`config.mk`:
```
export PLATFORM = ihp-sg13g2
export DESIGN_NAME = y86_seq_ctrl_flat
export DESIGN_NICKNAME = d
export VERILOG_FILES = /design/src/rtl/y86_seq_ctrl_if.sv /design/src/rtl/y86_seq_ctrl.sv /design/src/flat_wrapper.sv
export SDC_FILE = /design/constraint.sdc
export NUM_CORES = 1
export LEC_CHECK = 0
export BUFFER_PORTS_ARGS = -buffer_cell sg13g2_buf_4
export CAP_MARGIN = 0
export CORE_ASPECT_RATIO = 0.5
export CORE_UTILIZATION = 45
export DETAILED_ROUTE_END_ITERATION = 7
export HOLD_SLACK_MARGIN = 0.02
export PLACE_DENSITY = 0.78
export SLEW_MARGIN = 0
export SYNTH_ARGS = -nofsm -noshare
export SYNTH_HDL_FRONTEND = slang
export SYNTH_SLANG_ARGS = --single-unit
export TNS_END_PERCENT = 1
```
`constraint.sdc`:
```
create_clock -name clk_i -period 3 [get_ports clk_i]
set_input_delay 0.75 -clock clk_i [delete_from_list [all_inputs] [get_ports clk_i]]
set_output_delay 0.75 -clock clk_i [all_outputs]
set_load 0.01 [all_outputs]
```
`src/rtl/y86_seq_ctrl_if.sv`:
```
// Bundle of fetch/memory handshakes, next-PC candidates and status outputs
// for the Y86 sequential controller. master = controller side, slave = datapath/memory side.
interface y86_seq_ctrl_if #(
  parameter int ADDR_W = 64,
  parameter int CNT_W  = 32
);
  logic              imem_ack_i;
  logic [3:0]        icode_i;
  logic              instr_valid_i;
  logic              imem_error_i;
  logic              dmem_ack_i;
  logic              dmem_error_i;
  logic              cnd_i;
  logic [ADDR_W-1:0] valC_i;
  logic [ADDR_W-1:0] valP_i;
  logic [ADDR_W-1:0] valM_i;
  logic [ADDR_W-1:0] pc_o;
  logic              imem_req_o;
  logic              dmem_req_o;
  logic              dmem_wr_o;
  logic              cc_we_o;
  logic              reg_we_o;
  logic [1:0]        stat_o;
  logic [2:0]        state_o;
  logic [CNT_W-1:0]  retired_o;

  modport master (
    input  imem_ack_i, icode_i, instr_valid_i, imem_error_i,
           dmem_ack_i, dmem_error_i, cnd_i, valC_i, valP_i, valM_i,
    output pc_o, imem_req_o, dmem_req_o, dmem_wr_o, cc_we_o, reg_we_o,
           stat_o, state_o, retired_o
  );

  modport slave (
    output imem_ack_i, icode_i, instr_valid_i, imem_error_i,
           dmem_ack_i, dmem_error_i, cnd_i, valC_i, valP_i, valM_i,
    input  pc_o, imem_req_o, dmem_req_o, dmem_wr_o, cc_we_o, reg_we_o,
           stat_o, state_o, retired_o
  );
endinterface

```
`src/rtl/y86_seq_ctrl.sv`:
```
// Y86 sequential-processor controller: steps one instruction through
// fetch/decode/execute/memory/writeback/PC-update, with bounded memory waits
// and an absorbing STOP state carrying the final status code.
module y86_seq_ctrl #(
  parameter int ADDR_W  = 64,
  parameter int CNT_W   = 32,
  parameter int TIMEOUT = 16
) (
  input  logic          clk_i,
  input  logic          rst_n_i,
  y86_seq_ctrl_if.master bus
);

  typedef enum logic [2:0] {
    S_FETCH   = 3'd0,
    S_DECODE  = 3'd1,
    S_EXECUTE = 3'd2,
    S_MEMORY  = 3'd3,
    S_WRBACK  = 3'd4,
    S_PCUPD   = 3'd5,
    S_STOP    = 3'd6
  } state_e;

  localparam logic [1:0] STAT_AOK = 2'b00;
  localparam logic [1:0] STAT_HLT = 2'b01;
  localparam logic [1:0] STAT_ADR = 2'b10;
  localparam logic [1:0] STAT_INS = 2'b11;
  localparam logic [7:0] TMO      = 8'(TIMEOUT);

  state_e            state_q, state_d;
  logic [ADDR_W-1:0] pc_q, pc_d;
  logic [1:0]        stat_q, stat_d;
  logic [CNT_W-1:0]  retired_q, retired_d;
  logic [7:0]        wait_q, wait_d;
  logic [3:0]        icode_q, icode_d;
  logic [7:0]        wait_inc;
  logic              is_mem, is_wr, is_reg;

  assign wait_inc = wait_q + 8'd1;
  assign is_mem   = icode_q inside {4'h4, 4'h5, 4'h8, 4'h9, 4'hA, 4'hB};
  assign is_wr    = icode_q inside {4'h4, 4'h8, 4'hA};
  assign is_reg   = icode_q inside {4'h2, 4'h3, 4'h5, 4'h6, 4'h8, 4'h9, 4'hA, 4'hB};

  // State and architectural registers; everything clears the moment reset asserts.
  always_ff @(posedge clk_i or negedge rst_n_i) begin
    if (!rst_n_i) begin
      state_q   <= S_FETCH;
      pc_q      <= '0;
      stat_q    <= STAT_AOK;
      retired_q <= '0;
      wait_q    <= '0;
      icode_q   <= '0;
    end else begin
      state_q   <= state_d;
      pc_q      <= pc_d;
      stat_q    <= stat_d;
      retired_q <= retired_d;
      wait_q    <= wait_d;
      icode_q   <= icode_d;
    end
  end

  // Next-state logic; an ack in the cycle the wait count would hit TIMEOUT is honoured.
  always_comb begin
    state_d   = state_q;
    pc_d      = pc_q;
    stat_d    = stat_q;
    retired_d = retired_q;
    wait_d    = wait_q;
    icode_d   = icode_q;
    case (state_q)
      S_FETCH: begin
        if (bus.imem_ack_i) begin
          wait_d  = '0;
          icode_d = bus.icode_i;
          if (bus.imem_error_i) begin
            state_d = S_STOP;
            stat_d  = STAT_ADR;
          end else if (!bus.instr_valid_i) begin
            state_d = S_STOP;
            stat_d  = STAT_INS;
          end else begin
            state_d = S_DECODE;
          end
        end else begin
          wait_d = wait_inc;
          if (wait_inc == TMO) begin
            state_d = S_STOP;
            stat_d  = STAT_ADR;
          end
        end
      end
      S_DECODE: begin
        if (icode_q == 4'h0) begin
          state_d = S_STOP;
          stat_d  = STAT_HLT;
        end else begin
          state_d = S_EXECUTE;
        end
      end
      S_EXECUTE: begin
        if (is_mem) begin
          state_d = S_MEMORY;
          wait_d  = '0;
        end else begin
          state_d = S_WRBACK;
        end
      end
      S_MEMORY: begin
        if (bus.dmem_ack_i) begin
          wait_d = '0;
          if (bus.dmem_error_i) begin
            state_d = S_STOP;
            stat_d  = STAT_ADR;
          end else begin
            state_d = S_WRBACK;
          end
        end else begin
          wait_d = wait_inc;
          if (wait_inc == TMO) begin
            state_d = S_STOP;
            stat_d  = STAT_ADR;
          end
        end
      end
      S_WRBACK: state_d = S_PCUPD;
      S_PCUPD: begin
        case (icode_q)
          4'h8:    pc_d = bus.valC_i;
          4'h7:    pc_d = bus.cnd_i ? bus.valC_i : bus.valP_i;
          4'h9:    pc_d = bus.valM_i;
          default: pc_d = bus.valP_i;
        endcase
        retired_d = retired_q + CNT_W'(1);
        wait_d    = '0;
        state_d   = S_FETCH;
      end
      S_STOP:  state_d = S_STOP;
      default: state_d = S_FETCH;
    endcase
  end

  // Strobes decoded from the current state; fetch request is held off while reset is low.
  always_comb begin
    bus.imem_req_o = 1'b0;
    bus.dmem_req_o = 1'b0;
    bus.dmem_wr_o  = 1'b0;
    bus.cc_we_o    = 1'b0;
    bus.reg_we_o   = 1'b0;
    case (state_q)
      S_FETCH:   bus.imem_req_o = rst_n_i;
      S_EXECUTE: bus.cc_we_o    = (icode_q == 4'h6);
      S_MEMORY: begin
        bus.dmem_req_o = 1'b1;
        bus.dmem_wr_o  = is_wr;
      end
      S_WRBACK:  bus.reg_we_o   = is_reg;
      default:   bus.imem_req_o = 1'b0;
    endcase
  end

  assign bus.pc_o      = pc_q;
  assign bus.stat_o    = stat_q;
  assign bus.state_o   = state_q;
  assign bus.retired_o = retired_q;

endmodule

```
`src/flat_wrapper.sv`:
```
// flat-port wrapper written by rule: the top's interface ports become plain ports
module y86_seq_ctrl_flat 
#(
  parameter int ADDR_W  = 64,
  parameter int CNT_W   = 32,
  parameter int TIMEOUT = 16
)
  (clk_i, rst_n_i, bus_imem_ack_i, bus_icode_i, bus_instr_valid_i, bus_imem_error_i, bus_dmem_ack_i, bus_dmem_error_i, bus_cnd_i, bus_valC_i, bus_valP_i, bus_valM_i, bus_pc_o, bus_imem_req_o, bus_dmem_req_o, bus_dmem_wr_o, bus_cc_we_o, bus_reg_we_o, bus_stat_o, bus_state_o, bus_retired_o);
  y86_seq_ctrl_if #(.ADDR_W(ADDR_W), .CNT_W(CNT_W)) bus_i ();
  input  logic clk_i;
  input  logic rst_n_i;
  input wire logic [$bits(bus_i.imem_ack_i)-1:0] bus_imem_ack_i;
  input wire logic [$bits(bus_i.icode_i)-1:0] bus_icode_i;
  input wire logic [$bits(bus_i.instr_valid_i)-1:0] bus_instr_valid_i;
  input wire logic [$bits(bus_i.imem_error_i)-1:0] bus_imem_error_i;
  input wire logic [$bits(bus_i.dmem_ack_i)-1:0] bus_dmem_ack_i;
  input wire logic [$bits(bus_i.dmem_error_i)-1:0] bus_dmem_error_i;
  input wire logic [$bits(bus_i.cnd_i)-1:0] bus_cnd_i;
  input wire logic [$bits(bus_i.valC_i)-1:0] bus_valC_i;
  input wire logic [$bits(bus_i.valP_i)-1:0] bus_valP_i;
  input wire logic [$bits(bus_i.valM_i)-1:0] bus_valM_i;
  output wire logic [$bits(bus_i.pc_o)-1:0] bus_pc_o;
  output wire logic [$bits(bus_i.imem_req_o)-1:0] bus_imem_req_o;
  output wire logic [$bits(bus_i.dmem_req_o)-1:0] bus_dmem_req_o;
  output wire logic [$bits(bus_i.dmem_wr_o)-1:0] bus_dmem_wr_o;
  output wire logic [$bits(bus_i.cc_we_o)-1:0] bus_cc_we_o;
  output wire logic [$bits(bus_i.reg_we_o)-1:0] bus_reg_we_o;
  output wire logic [$bits(bus_i.stat_o)-1:0] bus_stat_o;
  output wire logic [$bits(bus_i.state_o)-1:0] bus_state_o;
  output wire logic [$bits(bus_i.retired_o)-1:0] bus_retired_o;
  assign bus_i.imem_ack_i = bus_imem_ack_i;
  assign bus_i.icode_i = bus_icode_i;
  assign bus_i.instr_valid_i = bus_instr_valid_i;
  assign bus_i.imem_error_i = bus_imem_error_i;
  assign bus_i.dmem_ack_i = bus_dmem_ack_i;
  assign bus_i.dmem_error_i = bus_dmem_error_i;
  assign bus_i.cnd_i = bus_cnd_i;
  assign bus_i.valC_i = bus_valC_i;
  assign bus_i.valP_i = bus_valP_i;
  assign bus_i.valM_i = bus_valM_i;
  assign bus_pc_o = bus_i.pc_o;
  assign bus_imem_req_o = bus_i.imem_req_o;
  assign bus_dmem_req_o = bus_i.dmem_req_o;
  assign bus_dmem_wr_o = bus_i.dmem_wr_o;
  assign bus_cc_we_o = bus_i.cc_we_o;
  assign bus_reg_we_o = bus_i.reg_we_o;
  assign bus_stat_o = bus_i.stat_o;
  assign bus_state_o = bus_i.state_o;
  assign bus_retired_o = bus_i.retired_o;
  y86_seq_ctrl #(.ADDR_W(ADDR_W), .CNT_W(CNT_W), .TIMEOUT(TIMEOUT)) u_core (.clk_i(clk_i), .rst_n_i(rst_n_i), .bus(bus_i));
endmodule
```
# After elaboration in Yosys (flattened, before gate mapping)
# Cells that the tools add are included.
dict set report totals {
  ff_bits 113
  latchBits 0
  ramBits 0
  romBits 0
  inputBits 204
  word_cells 67
  n_memories 0
}
dict set report classes {
  n_addsub 2
  n_mul 0
  div 0
  order_cmp 0
  n_eq_ne 21
  shift 0
  mux 28
  bitwise_logic 0
  n_reduce_logical 10
}
# op count
set op_table {}
lappend op_table {{$pmux 64 s3} 1}
lappend op_table {{$mux 64} 1}
lappend op_table {{$add 32x1->32 const B} 1}
lappend op_table {{$pmux 8 s4} 1}
lappend op_table {{$mux 8} 3}
lappend op_table {{$mux 3} 7}
lappend op_table {{$pmux 3 s6} 1}
lappend op_table {{$eq 4x3->1 const B} 4}
lappend op_table {{$eq 4x4->1 const B} 4}
lappend op_table {{$mux 2} 8}
lappend op_table {{$eq 3x3->1 const B} 3}
lappend op_table {{$add 8x1->8 const B} 1}
lappend op_table {{$eq 4x2->1 const B} 2}
lappend op_table {{$eq 8x5->1 const B} 1}
lappend op_table {{$reduce_bool 8->1} 1}
lappend op_table {{$eq 3x2->1 const B} 2}
lappend op_table {{$pmux 2 s3} 1}
lappend op_table {{$reduce_bool 3->1} 2}
lappend op_table {{$reduce_bool 6->1} 1}
lappend op_table {{$mux 1} 5}
lappend op_table {{$logic_not 4->1} 1}
lappend op_table {{$ne 2x1->1 const B} 2}
lappend op_table {{$ne 4x4->1 const B} 1}
lappend op_table {{$reduce_and 2->1} 2}
lappend op_table {{other kinds (5)} 5}

# Depth between registers and ports, before layout
# Gate-level depths: netlist (run 1).
dict set report depth {
  depth_word 5
  ltp_mapped 9
  mapped_depth_nobuf 5
}

# Worst setup path after synthesis (run 1)
# No wires, ideal clock.
dict set report synth_timing {
  path_type {input-to-output}
  start {in rst_n_i}
  end {out bus_imem_req_o}
  t_arrival_ns 0.836
  required_time_ns 2.250
  setup_slack_ns 1.414
  path_stages 1
  n_path_buf 0
  cell_sequence {and2_1}
}
dict set report synth_between {
  elab_chain_len 1
}
# element line
set synth_rtl {}
lappend synth_rtl {{from (decl)} flat_wrapper.sv:11} ;# input logic rst_n_i;
lappend synth_rtl {{$mux 1} y86_seq_ctrl.sv:150} ;# case (state_q)
lappend synth_rtl {{to (decl)} flat_wrapper.sv:23} ;# output wire logic [$bits(bus_i.imem_req_o)-1:0] bus_imem_req_o;
# Every way passes these cells.

# Worst setup path after layout (run 1)
dict set report layout_timing {
  start {reg u_core.state_q[2] (netlist: u_core.bus.state_o[2])}
  end {out bus_dmem_wr_o}
}
dict set report layout_between {
  elab_chain_len 2
}
# element line
set layout_rtl {}
lappend layout_rtl {{from (decl)} y86_seq_ctrl.sv:30} ;# state_e state_q, state_d;
lappend layout_rtl {{from (signal assigned)} y86_seq_ctrl.sv:54} ;# state_q <= state_d;
lappend layout_rtl {{$eq 3x2->1} y86_seq_ctrl.sv:150}
lappend layout_rtl {{$mux 1} y86_seq_ctrl.sv:150}
lappend layout_rtl {{to (decl)} flat_wrapper.sv:25} ;# output wire logic [$bits(bus_i.dmem_wr_o)-1:0] bus_dmem_wr_o;
# Every way passes these cells.

==> results of run 1 <==
==> path summary, 6_finish.rpt <==
| kind | start | endpoint | depth (start not counted) |
|---|---|---|---|
| min in group asynchronous | rst_n_i | u_core.bus.pc_o[61]$_DFFE_PN0P_ | 1 |
| setup / recovery | u_core.bus.state_o[2]$_DFF_PN0_ | bus_dmem_wr_o | 4 |
| hold reg to reg | u_core.bus.retired_o[31]$_DFFE_PN0P_ | u_core.bus.retired_o[31]$_DFFE_PN0P_ | 1 |
| setup reg to reg | u_core.bus.state_o[0]$_DFF_PN0_ | u_core.bus.pc_o[20]$_DFFE_PN0P_ | 9 |
| max in group asynchronous | rst_n_i | u_core.bus.retired_o[21]$_DFFE_PN0P_ | 5 |
| hold / removal | u_core.bus.retired_o[31]$_DFFE_PN0P_ | u_core.bus.retired_o[31]$_DFFE_PN0P_ | 1 |
==> logic make-up (layout without fill, tap and decap cells) <==
logic type      after synthesis  after routing
mux                           6              6
flops                       113            113
simple gates                107            107
compound gates              233            233
buf+inv                     129            523
xor+xnor                     33             33
==> cells in the final DEF (no fill, tap or decap), drive strengths merged, types with 8 or more instances in the layout <==
master / n
nand2: 21
xor2: 8
dfrbpq: 113
and2: 8
inv: 89
nand3: 15
a21oi: 78
o21ai: 19
xnor2: 25
or2: 8
buf: 434
a22oi: 132
nor2: 12
==> state kept, by name (all words and copies together), names as in the netlist <==
name / cells
u_core.bus.retired_o: 32
u_core.bus.stat_o: 2
u_core.bus.pc_o: 64
u_core.wait_q: 8
u_core.icode_q: 4
u_core.bus.state_o: 3
==> critical path, delay by kind of cell (launching register included) <==
family                 cells  cell delay, ns
AND/OR/NAND/NOR            2            0.42
buffers and inverters      2            0.28
flip-flops                 1            0.22
==> per-stage QoR <==
step | cells | hold WS, ns | total power (µW) | worst slack [ns]
5_1_grt | 1015 | 0.292 | 7640 | 0.866
6_report | 1015 | 0.281 | 7310 | 0.974
4_1_cts | 1015 | 0.282 | 7320 | 0.956
3_5_place_dp | 951 | 0.280 | 5070 | 0.930
2_1_floorplan | 621 | 0.271 | 3960 | 1.41
3_3_place_gp | 951 | 0.276 | 5010 | 0.995
==> layout make-up <==
| type | instances | area, µm² | share of cell area |
|---|---|---|---|
| flip-flops and latches | 113 | 5540 | 0.334 |
| repair buffers | 385 | 5040 | 0.305 |
| multi-input cells | 379 | 3990 | 0.241 |
| clock buffers | 49 | 1500 | 0.0908 |
| inverters | 74 | 403 | 0.0243 |
| clock inverters | 15 | 81.6 | 0.00493 |
==> power by group <==
| group | total (µW) | internal (µW) | switching (µW) |
|---|---|---|---|
| clock | 2230 | 1590 | 635 |
| combinational | 2110 | 1040 | 1060 |
| sequential | 2970 | 2750 | 223 |
| total | 7310 | 5380 | 1920 |
==> layer usage <==
| metal | routed length [µm] | GRT usage | up-vias |
|---|---|---|---|
| Metal1 | - | - | 3086 |
| Metal5 | 23 | 0 | - |
| Metal3 | 11900 | 0.156 | 234 |
| Metal4 | 1370 | 0.00253 | 6 |
| Metal2 | 18700 | 0.318 | 3006 |
==> results by group, run 1 <==
Route
  • Iteration-0 DRC count of the detailed router: 442
  • DRC: 0
  • Via count: 6332
  • WL final: 32.0 mm
  • Vias per cell: between 6 and 7
  • Post-DRT Antenna Nets: 0
  • Routed len/inst: 31.6 µm
  • TritonRoute pass-1 iters: 5

Synthesis
  • Synthesized Nets: 825
  • Simple-Gate Fraction of Synth Area: 0.0996
  • Gate Count Post-Synth: 621
  • Most used flip-flop cell after synthesis: dfrbpq_1
  • Post-synthesis compound-gate area fraction: 0.227
  • Number of synthesized register bits: around 110
  • Area share of the largest cell type after synthesis: 0.532
  • Sequential area share after synthesis: 0.532
  • Multiplexer share of the synthesized area: 0.0105
  • Top-count cell post-synth: a22oi_1
  • Synth area leader: dfrbpq_1
  • Synth Cell Area: about 10000 µm²
  • Largest family of logic cells by synthesized area: compound AO/OA/AOI/OAI gates
  • Top cells by area, synth: dfrbpq_1 (53%), a22oi_1 (14%), a21oi_1 (6.8%)
  • Yosys warns: 1
  • Xor and xnor area share after synthesis: 0.0460
  • Unique cell type count in the Yosys netlist: 29
  • Synth cell count leaders: a22oi_1 (132), dfrbpq_1 (113), a21oi_1 (78), inv_1 (74), buf_1 (34)
  • Syn avg cell area: 16.8 µm²

Global route
  • Total GRT Usage: 0.114
  • Overflow after GRT: 0
  • Largest net degree at the start of global routing: 17
  • Vias in the first global route: 6292
  • First-pass GRT wire length: 46.0 mm
  • Initial antenna violation count: 0

Floorplanning
  • Initial core utilization: 0.458
  • Placement row count: 28
  • Die height: approximately 140 µm
  • Die Wd: 250 µm
  • Area of the core: between 20000 and 25000 µm²
  • I/O pin count: 310
  • Area of the die: 35600 µm²
  • # Taps: 0

Worst setup path
  • CP max stage cell: nand3b_1
  • Critical Path Sink Type: primary output
  • Crit start category: register
  • Worst path arrival time: 1.28 ns
  • Critical-path cell list: buf_1 > nand3b_1 > nor3_1 > buf_4
  • Largest fanout on the critical path: 6
  • Required @ worst endpoint: 2.25 ns
  • Crit Path Class: reg -> out
  • Reg2reg setup slack: 1.17 ns
  • Critical Path Max Stage Delay: ~0.23 ns

Layout
  • Fraction of layout cells with a size suffix above 1: 0.358
  • Final nets: 1206
  • Final Util: 0.729
  • Area Overhead vs Synth: 59.1%
  • # diodes: 0
  • Final instance area: 16600 µm²
  • FILL cells: 959

Clocking
  • TritonCTS Buffers: 49
  • Post-CTS Setup Repair Bufs: 0
  • CTS tree: done
  • Clock sinks: 113
  • # hold bufs at CTS: 0
  • Clock root cell: buf_8
  • Worst skew pair latency: about 0.36 ns
  • Clk slew on worst S/H paths: 0.02 ns
  • Max Buffers Root-to-Sink: 3
  • Post-CTS sizing: 0
  • # H-tree levels: 5

Placed design
  • Port bufs: 309
  • DP Area: 15000 µm²
  • Final Wtd Congestion: 0.504
  • Post-DP HPWL: between 20 and 30 mm

Run status
  • Status: finished with violations
  • Failing checks: fanout limit

Timing
  • Pins over their fanout limit: 1
  • Final setup violation count: 0
  • Worst Tran Pin Value: 0.341 ns
  • Final worst clock skew: 0.00491 ns
  • Max Clk Rate: approximately 490 MHz
  • RSZ-0062 raised after global routing: no
  • Slew Limit Fails: 0
  • Fin crit period: between 2 and 2.5 ns
  • Hold Fails Final Rpt: 0
  • Slew HR: 0.864
  • Fin crit share: 0.675
  • Setup TNS: 0 ns

Run
  • Number of max-cap violations: 0

Power and ir drop
  • Cell leakage power: 0.560 µW
  • Peak supply drop: 0.0143 V
  • Power density over the cells: 441 nW/µm²

Min path
  • Worst min-delay path class: reg -> reg
Note: power is estimated with default switching activity, not from simulation.
==> run 2: changes to the inputs <==
Settings changed: ABC_AREA set to 1.
Clock period 3 ns to 1.9 ns, I/O delays scaled along.
==> results by group, run 2 <==
Run status
  • Status: finished with violations (unchanged)
  • Failing checks: fanout limit (unchanged)

Timing
  • Final worst clock skew: 0.00847 ns (was 0.00491 ns)
  • Slew Limit Fails: 0 (unchanged)
  • Max Clk Rate: 535 MHz
  • Hold Fails Final Rpt: 0 (unchanged)
  • Fin crit share: 0.984
  • Worst Tran Pin Value: 0.272 ns (was 0.341 ns)
  • Pins over their fanout limit: 1 (unchanged)
  • Worst setup margin: 0.0308 ns (was 0.974 ns)
  • Fin crit period: 1.87 ns
  • RSZ-0062 raised after global routing: yes (was no)
  • Final setup violation count: 0 (unchanged)
  • Slew HR: 0.892 (was 0.864)

Worst setup path
  • Critical-path cell list: nand3_1 > nor2_2 > nand4_1 > nor3_2 > nand3_1 > nor3_1 > nand3_1 > nor3_2 > nand3_1 > nand2_1 > nand2_1 (was buf_1 > nand3b_1 > nor3_1 > buf_4)
  • Worst reg2reg path depth: 11 (was 9)
  • Worst path arrival time: 2.10 ns (was 1.28 ns)
  • Crit Path Class: reg -> reg (was reg -> out)
  • Critical Path Max Stage Delay: 0.22 ns (was 0.23 ns)
  • CP max stage cell: dfrbpq_1 (was nand3b_1)
  • Largest fanout on the critical path: 5 (was 6)
  • Critical Path Sink Type: register (was primary output)
  • Required @ worst endpoint: 2.13 ns (was 2.25 ns)
  • CP most frequent cell: nand3_1
  • Crit start category: register (unchanged)

Route
  • Post-DRT Antenna Nets: 0 (unchanged)
  • TritonRoute pass-1 iters: 5 (unchanged)
  • Routed len/inst: 29.1 µm (was 31.6 µm)
  • Vias per cell: 5.94 (was 6.24)
  • DRC: 0 (unchanged)
  • Iteration-0 DRC count of the detailed router: 514 (was 442)
  • WL final: 31.4 mm (was 32.0 mm)
  • Via count: 6422 (was 6332)

Floorplanning
  • I/O pin count: 310 (unchanged)
  • Die height: 143 µm (about the same)
  • Die Wd: 251 µm (was 250 µm)
  • # Taps: 0 (unchanged)
  • Placement row count: 28 (unchanged)
  • Area of the core: 22800 µm² (was 22700 µm²)
  • Initial core utilization: 0.459 (was 0.458)
  • Area of the die: 35800 µm² (was 35600 µm²)

Clocking
  • # hold bufs at CTS: 0 (unchanged)
  • CTS tree: done (unchanged)
  • Clock root cell: buf_8 (unchanged)
  • Clk slew on worst S/H paths: 0.03 ns (was 0.02 ns)
  • # H-tree levels: 5 (unchanged)
  • Worst skew pair latency: 0.36 ns (about the same)
  • Clock sinks: 113 (unchanged)
  • TritonCTS Buffers: 49 (unchanged)
  • Max Buffers Root-to-Sink: 3 (unchanged)

Synthesis
  • Unique cell type count in the Yosys netlist: 25 (was 29)
  • Most used flip-flop cell after synthesis: dfrbpq_1 (unchanged)
  • Top cells by area, synth: dfrbpq_1 (53%), a221oi_1 (8.9%), o21ai_1 (6.8%) (was dfrbpq_1 (53%), a22oi_1 (14%), a21oi_1 (6.8%))
  • Area share of the largest cell type after synthesis: 0.529 (was 0.532)
  • Synth Cell Area: 10500 µm² (was 10400 µm²)
  • Top-count cell post-synth: dfrbpq_1 (was a22oi_1)
  • Gate Count Post-Synth: 657 (was 621)
  • Synthesized Nets: 861 (was 825)
  • Syn avg cell area: 15.9 µm² (was 16.8 µm²)
  • Synth cell count leaders: dfrbpq_1 (113), inv_1 (97), o21ai_1 (78), nand2_1 (71), a221oi_1 (64) (was a22oi_1 (132), dfrbpq_1 (113), a21oi_1 (78), inv_1 (74), buf_1 (34))
  • Yosys warns: 1 (unchanged)
  • Synth area leader: dfrbpq_1 (unchanged)
  • Sequential area share after synthesis: 0.529 (was 0.532)
  • Number of synthesized register bits: 113 (unchanged)

Layout
  • Most common cell after layout, fill and taps aside: buf_4 (unchanged)
  • Commonest cells after routing, fill and taps aside: buf_4 (309), dfrbpq_1 (113), inv_1 (112) (was buf_4 (310), a22oi_1 (132), dfrbpq_1 (113))
  • Area Overhead vs Synth: 61.5% (was 59.1%)
  • Fraction of layout cells with a size suffix above 1: 0.341 (was 0.358)
  • Post-Layout Cell Count: 1081 (was 1015)
  • Largest register FFs: 64 (unchanged)
  • Final nets: 1272 (was 1206)
  • FILL cells: 994 (was 959)
  • # diodes: 0 (unchanged)

Run
  • Number of max-cap violations: 0 (unchanged)

Global route
  • Largest net degree at the start of global routing: 17 (unchanged)
  • Overflow after GRT: 0 (unchanged)
  • First-pass GRT wire length: 46.5 mm (was 46.0 mm)
  • Total GRT Usage: 0.113 (was 0.114)
  • Initial antenna violation count: 0 (unchanged)
  • Vias in the first global route: 6384 (was 6292)

Placed design
  • Post-DP HPWL: 26.6 mm (was 26.3 mm)
  • Inst Count DP: 1016 (was 951)
  • Place WS: 0.0981 ns (was 0.930 ns)
  • Final Wtd Congestion: 0.543 (was 0.504)
  • Port bufs: 309 (unchanged)

Min path
  • WHS Path Cells: 2 (was 1)
  • Worst min-delay path class: reg -> reg (unchanged)

Power and ir drop
  • Power density over the cells: 656 nW/µm² (was 441 nW/µm²)
  • Peak supply drop: 0.00882 V (was 0.0143 V)
  • Cell leakage power: 0.533 µW (was 0.560 µW)
run 2: through the flow:
| step | cell area [µm²] | hold slack [ns] | utilization | power (µW) | TNS [ns] |
|---|---|---|---|---|---|
| after floorplan | 10500 | 0.262 | - | 5860 | 0 |
| after global placement | 15300 | 0.272 | 0.672 | 7500 | 0 |
| after detailed placement | 15300 | 0.281 | 0.672 | 7590 | 0 |
| after CTS | 16900 | 0.288 | 0.741 | 11100 | 0 |
| after global routing | 16900 | 0.300 | 0.742 | 11600 | -0.163 |
| final | 16900 | 0.287 | 0.742 | 11100 | 0 |
run 2: kinds of logic after synthesis:
| logic type | after synthesis | synth area share |
|---|---|---|
| mux | 1 | 0.00174 |
| flops | 113 | 0.529 |
| compound gates | 187 | 0.196 |
| xor+xnor | 25 | 0.0347 |
| buf+inv | 134 | 0.0784 |
| simple gates | 197 | 0.160 |
run 2: routing by layer:
metal	track usage	wire (µm)	vias up
Metal1	-	-	3202
Metal2	0.324	18800	2989
Metal3	0.146	10900	227
Metal4	0.00517	1760	4
Metal5	0	5	-
run 2: critical path, delay by kind of cell (launching register included):
kind / cells / cell delay (ns)
DFF: 1 / 0.22
and+or+nand+nor: 11 / 1.50
run 2: worst paths after layout:
kind                                                startpoint  slack, ns                                    to
max                        u_core.bus.retired_o[1]$_DFFE_PN0P_       0.03  u_core.bus.retired_o[26]$_DFFE_PN0P_
min                            u_core.bus.pc_o[48]$_DFFE_PN0P_       0.29       u_core.bus.pc_o[48]$_DFFE_PN0P_
max reg2reg                u_core.bus.retired_o[1]$_DFFE_PN0P_       0.03  u_core.bus.retired_o[26]$_DFFE_PN0P_
min reg2reg                    u_core.bus.pc_o[48]$_DFFE_PN0P_       0.29       u_core.bus.pc_o[48]$_DFFE_PN0P_
max in group asynchronous                              rst_n_i       0.86       u_core.bus.pc_o[52]$_DFFE_PN0P_
min in group asynchronous                              rst_n_i       0.32        u_core.bus.pc_o[3]$_DFFE_PN0P_
run 2: repair_timing:
action	CTS	global route
setup buffers	0	1
hold endpoints to repair	0	0
endpoints found under the setup margin	0	7
gates resized for setup	0	1
run 2: power breakdown:
part           switching (µW)  internal (µW)  total, µW
logic                    1550           1420       2970
registers                 311           4300       4610
clock network             982           2510       3490
run 2: cell type report:
cell class / count / area, µm² / area share
clock buffers: 49 / 1500 / 0.0891
clock inverters: 15 / 81.6 / 0.00484
inverters: 98 / 535 / 0.0317
multi-input cells: 410 / 4100 / 0.243
flip-flops and latches: 113 / 5540 / 0.328
repair buffers: 396 / 5120 / 0.303
==> run 3: changes to the inputs <==
Settings changed: CORE_MARGIN set to 18, SLEW_MARGIN 0 to not set.
Clock period 1.9 ns to 2.3 ns, I/O delays scaled along.
==> results by group, run 3 (same netlist as run 2, synthesis figures left out) <==
Run status
  • Status: finished with violations (unchanged)
  • Failing checks: fanout limit (unchanged)

Worst setup path
  • Critical Path Sink Type: register (unchanged)
  • Worst path arrival time: 2.29 ns (was 2.10 ns)
  • Crit start category: register (unchanged)
  • Critical-path cell list: inv_2 > nand3_1 > nor2_2 > nand4_1 > nor3_2 > nand3_1 > nor3_1 > nand3_1 > nor3_2 > nand3_1 > nor2b_1 (was nand3_1 > nor2_2 > nand4_1 > nor3_2 > nand3_1 > nor3_1 > nand3_1 > nor3_2 > nand3_1 > nand2_1 > nand2_1)
  • CP bufs+invs: 1 (was 0)
  • Worst flop-to-flop path startpoint: u_core.bus.state_o[1]$_DFF_PN0_ (was u_core.bus.retired_o[1]$_DFFE_PN0P_)
  • CP max stage cell: nand4_1 (was dfrbpq_1)
  • Critical Path Max Stage Delay: 0.28 ns (was 0.22 ns)
  • Largest fanout on the critical path: 7 (was 5)
  • Required @ worst endpoint: 2.54 ns (was 2.13 ns)
  • CP most frequent cell: nand3_1 (unchanged)
  • Crit Path Class: reg -> reg (unchanged)
  • Worst setup path start: u_core.bus.state_o[1]$_DFF_PN0_ (was u_core.bus.retired_o[1]$_DFFE_PN0P_)
  • Kind of cell adding the most delay to the critical path: simple AND/OR/NAND/NOR gates (unchanged)

Timing
  • Slew HR: 0.796 (was 0.892)
  • Final setup violation count: 0 (unchanged)
  • Fin crit share: 0.890 (was 0.984)
  • Setup TNS: 0 ns (unchanged)
  • Hold_ws: 0.278 ns (was 0.287 ns)
  • RSZ-0062 raised after global routing: no (was yes)
  • Final worst clock skew: 0.00681 ns (was 0.00847 ns)
  • Fin crit period: 2.05 ns (was 1.87 ns)
  • Hold Fails Final Rpt: 0 (unchanged)
  • Max Clk Rate: 489 MHz (was 535 MHz)
  • Worst Tran Pin Value: 0.511 ns (was 0.272 ns)
  • Pins over their fanout limit: 1 (unchanged)
  • Slew Limit Fails: 0 (unchanged)

Power and ir drop
  • Int Pwr: 6790 µW (was 8230 µW)
  • Cell leakage power: 0.543 µW (was 0.533 µW)
  • Peak supply drop: 0.00998 V (was 0.00882 V)
  • Sw frac: 0.259 (was 0.257)
  • Total net switching power: 2380 µW (was 2850 µW)
  • Sequential share of power: 0.417 (was 0.416)
  • Power share of the clock group: 0.315 (about the same)
  • Power density over the cells: 546 nW/µm² (was 656 nW/µm²)
  • Gate power share: 0.267 (was 0.268)

Floorplanning
  • Placement row count: 28 (unchanged)
  • Initial core utilization: 0.459 (unchanged)
  • Area of the die: 36200 µm² (was 35800 µm²)
  • I/O pin count: 310 (unchanged)
  • Die height: 144 µm (was 143 µm)
  • Area of the core: 22800 µm² (unchanged)
  • Die Wd: 252 µm (was 251 µm)
  • # Taps: 0 (unchanged)

Clocking
  • # H-tree levels: 5 (unchanged)
  • TritonCTS Buffers: 49 (unchanged)
  • Clock root cell: buf_8 (unchanged)
  • # hold bufs at CTS: 0 (unchanged)
  • Clock sinks: 113 (unchanged)
  • Max Buffers Root-to-Sink: 3 (unchanged)
  • Post-CTS Setup Repair Bufs: 0 (unchanged)
  • Worst skew pair latency: 0.36 ns (about the same)
  • Clk slew on worst S/H paths: 0.02 ns (was 0.03 ns)
  • Post-CTS sizing: 0 (unchanged)
  • CTS tree: done (unchanged)

Route
  • Via count: 6405 (was 6422)
  • Vias per cell: 6.01 (was 5.94)
  • Routed len/inst: 30.6 µm (was 29.1 µm)
  • DRC: 0 (unchanged)
  • TritonRoute pass-1 iters: 5 (unchanged)
  • Iteration-0 DRC count of the detailed router: 500 (was 514)
  • Post-DRT Antenna Nets: 0 (unchanged)
  • WL final: 32.6 mm (was 31.4 mm)

Layout
  • Final instance area: 16800 µm² (was 16900 µm²)
  • Final nets: 1257 (was 1272)
  • Largest register FFs: 64 (unchanged)
  • Fraction of layout cells with a size suffix above 1: 0.343 (was 0.341)
  • # diodes: 0 (unchanged)
  • Area Overhead vs Synth: 60.5% (was 61.5%)
  • Most common cell after layout, fill and taps aside: buf_4 (unchanged)
  • Commonest cells after routing, fill and taps aside: buf_4 (309), dfrbpq_1 (113), inv_1 (112) (unchanged)

Placed design
  • Final Wtd Congestion: 0.510 (was 0.543)
  • Post-DP HPWL: 27.2 mm (was 26.6 mm)
  • Port bufs: 309 (unchanged)
  • DP Area: 15200 µm² (was 15300 µm²)

Global route
  • Overflow after GRT: 0 (unchanged)
  • Initial antenna violation count: 0 (unchanged)
  • First-pass GRT wire length: 47.8 mm (was 46.5 mm)
  • Vias in the first global route: 6367 (was 6384)
  • Total GRT Usage: 0.117 (was 0.113)
  • Largest net degree at the start of global routing: 17 (unchanged)

Min path
  • Worst min-delay path class: reg -> reg (unchanged)
  • Worst Hold Launch: u_core.bus.retired_o[31]$_DFFE_PN0P_ (was u_core.bus.pc_o[48]$_DFFE_PN0P_)

Run
  • Number of max-cap violations: 0 (unchanged)
run 3: cell count changes in the layout (fill, tap and decap cells not counted):
cell    delta
nor2_1     +1
nor2_2     -1
buf_1     -13
buf_8      +1
buf_2      -3
run 3: final cells by class:
| type | count | area, µm² |
|---|---|---|
| Timing Repair Buffer | 381 | 5030 |
| Multi-Input combinational cell | 410 | 4100 |
| Clock inverter | 15 | 81.6 |
| Inverter | 98 | 535 |
| Clock buffer | 49 | 1500 |
| Sequential cell | 113 | 5540 |
| Fill cell | 991 | 5980 |
run 3: per-layer routing:
layer,track usage,vias to the layer above,wire length [µm]
Metal3,0.153,211,11600
Metal4,0.00725,4,1380
Metal1,-,3168,-
Metal2,0.331,3022,19600
Metal5,0,-,6
run 3: power by group through the flow:
stage / logic, µW / registers (µW) / clock network (µW)
global route: 2690 / 3880 / 3020
finish: 2450 / 3820 / 2890
floorplan: 953 / 3890 / 0
CTS: 2460 / 3820 / 2900
global placement: 2370 / 3820 / 0
detailed placement: 2420 / 3840 / 0
run 3: path summary, 6_finish.rpt:
path	end	slack, ns	cells past startpoint
min in group asynchronous	u_core.bus.pc_o[4]$_DFFE_PN0P_	0.43	1
max reg2reg	u_core.bus.retired_o[25]$_DFFE_PN0P_	0.25	11
max in group asynchronous	u_core.bus.pc_o[20]$_DFFE_PN0P_	1.07	4
max	u_core.bus.retired_o[25]$_DFFE_PN0P_	0.25	11
min reg2reg	u_core.bus.retired_o[31]$_DFFE_PN0P_	0.28	1
min	u_core.bus.retired_o[31]$_DFFE_PN0P_	0.28	1
run 3: metrics by stage:
step                      worst slack [ns]  utilization  total power (µW)  cells
after CTS                            0.319        0.737              9190   1066
after detailed placement             0.292        0.668              6260   1002
after global routing                0.0934        0.737              9590   1066
after floorplan                      0.550            -              4840    657
after global placement               0.459        0.667              6190   1001
final                                0.254        0.737              9170   1066
